### src/rtl/scene_sequencer.sv
// Frame-synchronous scene scheduler: steps background scenes on a frame budget or a user request,
// inserts black blanking between scenes and drives the per-frame motion counter.
module scene_sequencer #(
    parameter int unsigned NUM_SCENES   = 11,
    parameter int unsigned SCENE_FRAMES = 120,
    parameter int unsigned BLANK_FRAMES = 8,
    parameter int unsigned FRAME_W      = 8
) (
    input  logic       clk,
    input  logic       rst_n,
    input  logic       vsync,
    input  logic       pause,
    input  logic       next,
    output logic [7:0] background_state,
    output logic [5:0] solid_color,
    output logic [9:0] moving_counter,
    output logic       blank,
    output logic       frame_tick,
    output logic       scene_change
);

    typedef enum logic [1:0] {ST_RUN, ST_BLANK, ST_PAUSED} state_e;

    localparam logic [FRAME_W-1:0] SCENE_LAST = FRAME_W'(SCENE_FRAMES - 1);
    localparam logic [FRAME_W-1:0] BLANK_LAST = FRAME_W'((BLANK_FRAMES != 0) ? BLANK_FRAMES - 1 : 0);
    localparam logic [7:0]         SCENE_MAX  = 8'(NUM_SCENES - 1);
    localparam logic [5:0]         COLOR_RST  = 6'b110000;

    state_e             state_q;
    logic               vsync_q;
    logic               next_q;
    logic               frame_tick_q;
    logic               scene_change_q;
    logic               blank_q;
    logic               next_pending_q;
    logic [FRAME_W-1:0] frame_cnt_q;
    logic [7:0]         scene_q;
    logic [5:0]         color_q;
    logic [9:0]         motion_q;

    logic [7:0]         scene_d;
    logic [5:0]         color_d;
    logic               next_rise;

    assign next_rise = next & ~next_q;

    always_comb begin
        scene_d = scene_q + 8'd1;
        color_d = color_q;
        if (scene_q == SCENE_MAX) begin
            scene_d = '0;
            color_d = {color_q[3:0], color_q[5:4]};
        end
    end

    always_ff @(posedge clk) begin
        if (!rst_n) begin
            state_q        <= ST_RUN;
            vsync_q        <= 1'b0;
            next_q         <= 1'b0;
            frame_tick_q   <= 1'b0;
            scene_change_q <= 1'b0;
            blank_q        <= 1'b0;
            next_pending_q <= 1'b0;
            frame_cnt_q    <= '0;
            scene_q        <= '0;
            color_q        <= COLOR_RST;
            motion_q       <= '0;
        end else begin
            vsync_q        <= vsync;
            next_q         <= next;
            frame_tick_q   <= vsync & ~vsync_q;
            scene_change_q <= 1'b0;

            if (frame_tick_q) begin
                case (state_q)
                    ST_RUN: begin
                        if (pause) begin
                            state_q <= ST_PAUSED;
                        end else if (next_pending_q || frame_cnt_q == SCENE_LAST) begin
                            scene_q        <= scene_d;
                            color_q        <= color_d;
                            frame_cnt_q    <= '0;
                            motion_q       <= '0;
                            next_pending_q <= 1'b0;
                            scene_change_q <= 1'b1;
                            if (BLANK_FRAMES != 0) begin
                                state_q <= ST_BLANK;
                                blank_q <= 1'b1;
                            end
                        end else begin
                            frame_cnt_q <= frame_cnt_q + FRAME_W'(1);
                            motion_q    <= motion_q + 10'd1;
                        end
                    end
                    ST_BLANK: begin
                        if (frame_cnt_q == BLANK_LAST) begin
                            frame_cnt_q <= '0;
                            state_q     <= ST_RUN;
                            blank_q     <= 1'b0;
                        end else begin
                            frame_cnt_q <= frame_cnt_q + FRAME_W'(1);
                        end
                    end
                    ST_PAUSED: begin
                        if (!pause) begin
                            state_q <= ST_RUN;
                        end else if (next_pending_q) begin
                            scene_q        <= scene_d;
                            color_q        <= color_d;
                            frame_cnt_q    <= '0;
                            motion_q       <= '0;
                            next_pending_q <= 1'b0;
                            scene_change_q <= 1'b1;
                        end
                    end
                    default: state_q <= ST_RUN;
                endcase
            end

            // Placed after the tick handling so an edge on a tick cycle survives to the next tick.
            if (next_rise && state_q != ST_BLANK) begin
                next_pending_q <= 1'b1;
            end
        end
    end

    assign background_state = scene_q;
    assign solid_color      = color_q;
    assign moving_counter   = motion_q;
    assign blank            = blank_q;
    assign frame_tick       = frame_tick_q;
    assign scene_change     = scene_change_q;

endmodule
### config.mk
export PLATFORM = asap7
export DESIGN_NAME = scene_sequencer
export DESIGN_NICKNAME = d
export VERILOG_FILES = /design/src/rtl/scene_sequencer.sv
export SDC_FILE = /design/constraint.sdc
export NUM_CORES = 1
export LEC_CHECK = 0
export BUFFER_PORTS_ARGS = -buffer_cell BUFx2_ASAP7_75t_R
export CAP_MARGIN = 25
export CORE_ASPECT_RATIO = 0.9
export CORE_MARGIN = 0.75
export CORE_UTILIZATION = 48
export CORNER = WC
export CTS_CLUSTER_SIZE = 12
export DETAILED_ROUTE_END_ITERATION = 7
export GPL_TIMING_DRIVEN = 1
export PLACE_DENSITY_LB_ADDON = 0.08
export SLEW_MARGIN = 20
export SYNTH_ARGS = -nofsm -noshare
export SYNTH_HDL_FRONTEND = slang
export SYNTH_SLANG_ARGS = --single-unit
export TNS_END_PERCENT = 50
### constraint.sdc
# times in ps, capacitances in fF
create_clock -name clk -period 355 [get_ports clk]
set_input_delay 17.75 -clock clk [delete_from_list [all_inputs] [get_ports clk]]
set_output_delay 17.75 -clock clk [all_outputs]
set_load 1 [all_outputs]
**Word-level counts from Yosys, hierarchy flattened**

Cells that the tools add are included.

- Add/sub/neg operators: 3
- Bitwise operators: 4
- Multiplexer cells: 43
- Eq/ne operators: 16
- Reduce and logical (&&, ||, !) cells: 15

Operators with widths:

| operator | number |
|---|---|
| two-way mux 8 bit | 10 |
| two-way mux 10 bit | 4 |
| two-way mux 6 bit | 5 |
| one-hot mux 8 bit (3 select lines) | 1 |
| one-hot mux 10 bit (2 select lines) | 1 |
| AND reduction 5 bit | 4 |
| adder 8 x 1 -> 8 bit, second input constant | 2 |
| one-hot mux 8 bit (2 select lines) | 1 |
| two-way mux 1 bit | 12 |
| != test 2 bit, second input constant | 6 |
| != test 3 bit, second input constant | 4 |
| one-hot mux 6 bit (2 select lines) | 1 |
| adder 10 x 1 -> 10 bit, second input constant | 1 |
| == test 8 x 3 -> 1 bit, second input constant | 1 |
| == test 8 x 4 -> 1 bit, second input constant | 1 |
| == test 8 x 7 -> 1 bit, second input constant | 1 |
| two-way mux 2 bit | 4 |
| one-hot mux 1 bit (2 select lines) | 3 |
| one-hot mux 2 bit (3 select lines) | 1 |
| AND reduction 6 bit | 1 |
| nonzero test 2 bit | 3 |
| nonzero test 3 bit | 2 |
| AND reduction 4 bit | 1 |
| bitwise AND 1 bit | 2 |
| other kinds (8) | 9 |

- Bits in registers: 40
- Output and inout port bits: 27

**Logic depth before layout (Yosys ltp)**

Gate-level depths: netlist (run 1).

- Word-level depth: 7
- Mapped depth: 9
- Mapped depth without buffers: 5

**Worst setup path after synthesis (run 1)**

OpenSTA, ideal clock, no wires.

- Path kind: flip-flop to flip-flop
- Start point: register state_q[0]
- End point: register frame_cnt_q[7]
- Path slack: -47.7 ps
- Cell stages (with the launch flop): 8
- Arrival: 372.8 ps
- Library setup time: 30.0 ps
- Path through: DFFHQNx1 BUFx6f NAND2x2 OR3x1 AOI21x1 BUFx6f AO31x2 AND4x2

- Cells in the longest elaborated chain, start to end: 3
- Elaborated cells on any way between the ends: 9

RTL lines:

| item | line | source |
|---|---|---|
| from (decl) | 29 | `state_e state_q;` |
| from (signal assigned) | 58 | `state_q <= ST_RUN;` |
| from (signal assigned) | 79 | `state_q <= ST_PAUSED;` |
| from (signal assigned) | 88 | `state_q <= ST_BLANK;` |
| == test 2 bit (tied with other cells) | 76 | `case (state_q)` |
| != test 2 bit (no source line) or nonzero test 3 bit (tied branches) | -- |  |
| AND reduction 5 bit (no source line) | -- |  |
| to (signal assigned) | 92 | `frame_cnt_q <= frame_cnt_q + FRAME_W'(1);` |
| to (signal assigned) | 102 | `frame_cnt_q <= frame_cnt_q + FRAME_W'(1);` |
| to (decl) | 36 | `logic [FRAME_W-1:0] frame_cnt_q;` |

Parallel ways exist; a longest one is shown, timed or not.
A chain may end at the register's enable or synchronous reset.

**Worst setup path in the final report (run 1)**

- Start point: register state_q[1]
- End point: register frame_cnt_q[7]

The elaborated chain is that of the path after synthesis.

==> metrics.txt, run 1 <==
RePlAce Congestion 0.544; drt initial violations 64; syn_area_per_cell around 0.13 sq um; Antenna diodes 0; # fillers a little over 400; TritonCTS Buffers 5; Yosys warnings 1; Vias/cell ~6.5; Req. time, crit path between 400 and 500 ps; M2 GRT Util about a fifth; most used cells in the layout excluding fill and tap cells BUFx2 (94), INVx1 (40), DFFHQNx1 (40), OR3x1 (17), AND3x1 (15); Yosys top cell area share between 30 and 40%; Primary FF master, synth DFFHQNx1; Max-Cap Viols 0; fin crit share 108%; Clock Path Buffers 2; final instance area between 40 and 50 sq um; Die W about 10 um; post-detail-place hpwl 473 um; DRC 0; FF+latch count, synth 40; P&R area growth vs syn 28.5%; FF-to-FF setup slack -30 ps; Synth area leader DFFHQNx1; Max VDD drop 1.84 mV; status finished, violations left; largest net degree at the start of global routing 19; min-delay src vsync; Initial DRT Pass Iterations 2; GRT Residual Overflow 0; unrepaired setup endpoints after global routing true; failing checks negative setup slack; Routed Antenna Nets 0; worst path cell trace BUFx6f, OR3x1, AOI21x1, BUFx3, AO31x2, AND4x2; standard-cell rows 29; Ports 32; CP startpoint kind flip-flop; crit path from state_q[1]$_SDFFE_PN0P_; Tot GR Track Use 8.29%; min cycle time layout 385 ps; Synth cell types 40; worst setup skew after layout 9.85 ps; final worst setup slack -29.6 ps; switching power about 51 uW; port buffer count 31; worst slack at placement -34.5 ps; Slew @ Worst Pin roughly 110 ps; Register-to-Register Path Depth 6; drt total wl 695 um; clk root buf BUFx2; Setup Viol. Count Final 31; fmax ~2.6 GHz; Die Area between 100 and 150 sq um; sequential power share 56.1%; Switching Share a little over a quarter; Die Y 9.58 um; WP buf/inv 2; Clock Power Share between 20 and 30%; final slew viol count 0; GRT M4 Usage 2.21%; leading cell type in the layout, fill and taps excluded BUFx2; CP arrival approximately 440 ps; placed inst area approximately 41 sq um; # H-tree levels 2; vias in the first global route between 2000 and 3000; Synth area leaders DFFHQNx1 (34%), AO31x2 (7.4%), INVx1 (5.3%); Starting Density 49.6%; FFs w/ async S/R, synth 0%; crit-path leading delay family simple AND/OR/NAND/NOR gates; CP Max Fanout 5; clock-pin slew on the worst setup and hold paths roughly 63 ps; Fin. Hold Viols 0; WL per Instance roughly 1.6 um; fin nets around 370; Worst setup EP type flip-flop; core area 70.2 sq um; Max-slew headroom between 60 and 70%; CTS tree built; Syn Inst Count 266; combinational cell fraction of total power between 10% and 20%; M3 GRT Util between 10% and 20%; sequential area share after synthesis ~34%; instance count on the critical path 6; busiest grt layer M2; Crit path largest cell delay around 93 ps; R2R Path End frame_cnt_q[7]$_SDFFE_PN0P_; first-pass GRT wire length between 1000 and 1500 um; critical path endpoint frame_cnt_q[7]$_SDFFE_PN0P_; P per Cell Area 4250 mW/mm^2; Crit Path Category flip-flop to flip-flop; critical path's slowest cell DFFHQNx1; reg-to-reg startpoint state_q[1]$_SDFFE_PN0P_; DR vias around 2700; Internal ~140 uW; synthesized area between 30 and 40 sq um; Net Count, Synth 271; Pleak about 630 nW; share of cells above drive strength 1 53.6%; Skew-Pair Late Insertion Delay 82 ps; CTS sink cnt 40; Hold Crit Class input pin to flip-flop
[Yosys cell counts, types with 7 or more instances]
| master | n |
|---|---|
| AO21x1 | 8 |
| DFFHQNx1 | 40 |
| AND3x1 | 16 |
| BUFx6f | 9 |
| NOR2x1 | 11 |
| INVx1 | 42 |
| OA21x2 | 7 |
| AO31x2 | 11 |
| AND2x2 | 12 |
| BUFx2 | 11 |
| OR3x1 | 18 |
| AOI211x1 | 7 |
[layout make-up]
class | count | area (sq um) | share of cell area, %
Sequential cell | 40 | 11.7 | 26.1
Tap cell | 58 | 1.69 | 3.78
Clock buffer | 7 | 0.598 | 1.34
Multi-Input combinational cell | 161 | 19.6 | 43.9
Timing Repair Buffer | 111 | 9.03 | 20.2
Clock inverter | 1 | 0.0729 | 0.163
Inverter | 44 | 2.01 | 4.50
[power by group through the flow]
| stage | clock network (mW) | logic (mW) | registers (mW) |
|---|---|---|---|
| after floorplan | 0 | 0.0171 | 0.111 |
| after global placement | 0 | 0.0208 | 0.111 |
| after detailed placement | 0 | 0.0210 | 0.111 |
| after CTS | 0.0562 | 0.0250 | 0.107 |
| after global routing | 0.0590 | 0.0282 | 0.107 |
| final | 0.0564 | 0.0271 | 0.107 |
[worst min-delay path by stage]
stage          slack (ps)  cells past startpoint                    end
6_report                9                      4     vsync_q$_SDFF_PN0_
5_1_grt                 8                      4     vsync_q$_SDFF_PN0_
4_1_cts                 9                      4     blank$_SDFFE_PN0P_
3_5_place_dp           51                      2  frame_tick$_SDFF_PN0_
3_3_place_gp           51                      2  frame_tick$_SDFF_PN0_
2_1_floorplan          23                      1  frame_tick$_SDFF_PN0_
[per-stage QoR]
| step | instances | TNS, ps | utilization (%) | hold WS [ps] | power (mW) |
|---|---|---|---|---|---|
| 2_1_floorplan | 266 | -706 | - | 22.7 | 0.128 |
| 4_1_cts | 417 | -337 | 62.4 | 9.28 | 0.188 |
| 3_5_place_dp | 388 | -624 | 58.3 | 50.9 | 0.132 |
| 3_3_place_gp | 388 | -561 | 58.3 | 50.7 | 0.132 |
| 6_report | 422 | -452 | 63.7 | 8.86 | 0.190 |
| 5_1_grt | 422 | -760 | 63.7 | 7.55 | 0.194 |
[worst reg2reg max path, stage by stage (launching register included)]
cell      delay, ps
DFFHQNx1         93
BUFx6f           36
OR3x1            56
AOI21x1          52
BUFx3            46
AO31x2           30
AND4x2           49
[routing by layer]
metal  wire (um)  up-vias
M5            14        0
M6             0        0
M7             0        -
M4            49       16
M1             -     1115
M2           294     1479
M3           336      113
[state kept, by name, summed over array words and instances (netlist names)]
register	cells
solid_color	6
next_q	1
next_pending_q	1
vsync_q	1
state_q	2
frame_cnt_q	8
blank	1
moving_counter	10
background_state	8
frame_tick	1
scene_change	1
[cell families after synthesis]
| family | after synthesis | share of synthesized area, % |
|---|---|---|
| buf+inv | 67 | 12.7 |
| xor+xnor | 3 | 1.38 |
| flops | 40 | 33.5 |
| compound gates | 54 | 23.3 |
| simple gates | 100 | 28.3 |
| fa+ha+maj | 2 | 0.754 |
[repair_timing]
item                       in CTS  in global routing
pin swaps                      20                 17
setup buffers                  14                  3
hold endpoints to repair        9                  0
setup endpoints to repair      34                 33
hold buffers                    7                  0
gates cloned                    0                  2
resized for setup              12                  7
Power figures use the tool's default switching activity.
==> run 2, diff against run 1 <==
--- a/config.mk
+++ b/config.mk
@@ -8,7 +8,7 @@
 export BUFFER_PORTS_ARGS = -buffer_cell BUFx2_ASAP7_75t_R
 export CAP_MARGIN = 25
 export CORE_ASPECT_RATIO = 0.9
-export CORE_MARGIN = 0.75
+export CORE_MARGIN = 1
 export CORE_UTILIZATION = 48
 export CORNER = WC
 export CTS_CLUSTER_SIZE = 12
==> run 2 against run 1 <==
Compared with the run above:
- the flow still finishes with violations (negative setup slack)
- sequential share of layout area is 0.068 points higher
- via count is 0.62% lower
- power down 3.7%
- clock skew down 1.9 ps
- largest cell class unchanged
==> metrics.txt, run 2 (synthesized netlist as in run 1, its figures left out) <==
Register-to-Register Path Depth 5 (-1); Fin. Hold Viols 0 (unchanged); Tot GR Track Use 8.05% (-0.24 points); Die Y 10.1 um (+5.2%); port buffer count 31 (unchanged); crit-path leading delay family compound AO/OA/AOI/OAI gates; core area 69.8 sq um (-0.60%); drt initial violations 22 (-66%); TritonCTS Buffers 5 (unchanged); Crit Path Category flip-flop to flip-flop; fin crit share 107% (-1.1 points); Util after Layout 63.9% (+0.22 points); Total Power 183 uW (-3.7%); DR vias 2706 (-0.62%); Die Area 111 sq um (+10%); Worst setup EP type flip-flop; largest net degree at the start of global routing 20 (+1); vias in the first global route 2592 (+3.3%); Largest register FFs 10 (unchanged); Starting Density 49.9% (+0.30 points); Hold Crit Class input pin to flip-flop; most used cells in the layout excluding fill and tap cells BUFx2 (93), INVx1 (40), DFFHQNx1 (40), OR3x1 (17), BUFx3 (17); standard-cell rows 29 (unchanged); CP arrival 463 ps (+20 ps); first-pass GRT wire length 1150 um (+6.5%); Die W 11.0 um (+4.8%); unrepaired setup endpoints after global routing true; Pleak 618 nW (-1.5%); Max-Cap Viols 0 (unchanged); P per Cell Area 4110 mW/mm^2 (-3.5%); fmax 2.63 GHz (+1.1%); instance count on the critical path 5 (-1); CP startpoint kind flip-flop; failing checks negative setup slack; GRT Residual Overflow 0 (unchanged); Crit path largest cell delay 110 ps (+17 ps); Skew-Pair Late Insertion Delay 81 ps (about the same); hold path cells 4 (unchanged); WL per Instance 1.65 um (+0.19%); fin nets 370 (+0.54%); Placed Cells 390 (+0.52%); Slew @ Worst Pin 113 ps (-0.0410 ps); WP buf/inv 0 (-2); Antenna diodes 0 (unchanged); DRC 0 (unchanged); Req. time, crit path 437 ps (+24 ps); CTS sink cnt 40 (unchanged); P&R area growth vs syn 28.2%; worst setup skew after layout 7.92 ps (-1.92 ps); status finished, violations left; drt total wl 698 um (+0.43%); Vias/cell 6.40 (-0.86%); Routed Antenna Nets 0 (unchanged); CTS tree built; Setup Viol. Count Final 31 (unchanged); leading cell type in the layout, fill and taps excluded BUFx2; clock-pin slew on the worst setup and hold paths 58 ps (-5 ps); share of cells above drive strength 1 54.0% (+0.40 points); Max VDD drop 1.37 mV (-25%); # H-tree levels 2 (unchanged); Ports 32 (unchanged); worst slack at placement -40.0 ps (-5.49 ps); final slew viol count 0 (unchanged); RePlAce Congestion 0.534 (-1.9%); min cycle time layout 381 ps (-4.08 ps); CP Max Fanout 6 (+1); clk root buf BUFx2; Clock Path Buffers 2 (unchanged); post-detail-place hpwl 484 um (+2.2%); # fillers 408 (-0.97%); Max-slew headroom 64.7% (about the same); worst path cell trace OR3x1, OA31x2, MAJx2, OA211x2, OA21x2; critical path's slowest cell DFFHQNx1; final non-filler cell total 423 (+0.24%); final worst setup slack -25.5 ps (+4.08 ps); Initial DRT Pass Iterations 3 (+1)
[run 2: changes by cell type in the layout (fill, tap and decap cells not counted), sizes merged]
cell	delta
BUF	-1
INV	+1
OA21	+1
[run 2: worst paths after layout]
kind	start	slack (ps)	to
worst min-delay path	vsync	11	vsync_q$_SDFF_PN0_
worst max register to register	frame_cnt_q[0]$_SDFFE_PN0P_	-26	frame_cnt_q[5]$_SDFFE_PN0P_
worst min register to register	solid_color[2]$_SDFFE_PN0P_	91	solid_color[2]$_SDFFE_PN0P_
worst max-delay path	frame_cnt_q[0]$_SDFFE_PN0P_	-26	frame_cnt_q[5]$_SDFFE_PN0P_
[run 2: timing repair]
| action | in CTS | in global routing |
|---|---|---|
| setup buffers | 6 | 11 |
| hold buffers | 6 | 0 |
| endpoints found under the hold margin | 6 | 0 |
| pin swaps | 21 | 11 |
| gates cloned | 3 | 0 |
| endpoints found under the setup margin | 34 | 33 |
| resized for setup | 13 | 5 |
[run 2: final cells by class]
cell class              count  area [sq um]  share of cell area [%]
flip-flops and latches     40          11.7                    26.2
clock buffers               5         0.365                   0.818
clock inverters             2         0.146                   0.327
multi-input cells         162          19.8                    44.4
repair buffers            112          8.92                    20.0
well taps                  58          1.69                    3.79
inverters                  44          2.01                    4.51
[run 2: report_power, final]
group	internal (mW)	switching, mW	total, mW
clock	0.0133	0.0349	0.0482
combinational	0.0137	0.0139	0.0281
sequential	0.106	0.00106	0.107
[run 2: layer usage]
layer	routed length (um)	track usage, %	vias to the layer above	share of wire [%]
M7	0	0	-	0
M4	53	2.59	22	7.6
M5	17	2.01	0	2.4
M2	299	18.7	1449	43
M1	-	-	1121	-
M6	0	0	0	0
M3	328	15.7	114	47
[run 2: worst register-to-register path, delay by kind of cell (launching register included)]
| family | cells | stage delay [ps] |
|---|---|---|
| AOI/OAI and AO/OA | 3 | 149 |
| DFF | 1 | 110 |
| adders and majority gates | 1 | 61 |
| and+or+nand+nor | 1 | 62 |
[run 2: metrics by stage]
| step | TNS (ps) | hold slack, ps | instance area (sq um) |
|---|---|---|---|
| 6_report | -398 | 11.4 | 44.6 |
| 4_1_cts | -471 | 9.55 | 43.6 |
| 5_1_grt | -687 | 5.04 | 44.6 |
| 3_3_place_gp | -654 | 51.2 | 41.1 |
| 2_1_floorplan | -706 | 22.7 | 35.0 |
| 3_5_place_dp | -715 | 51.2 | 41.1 |
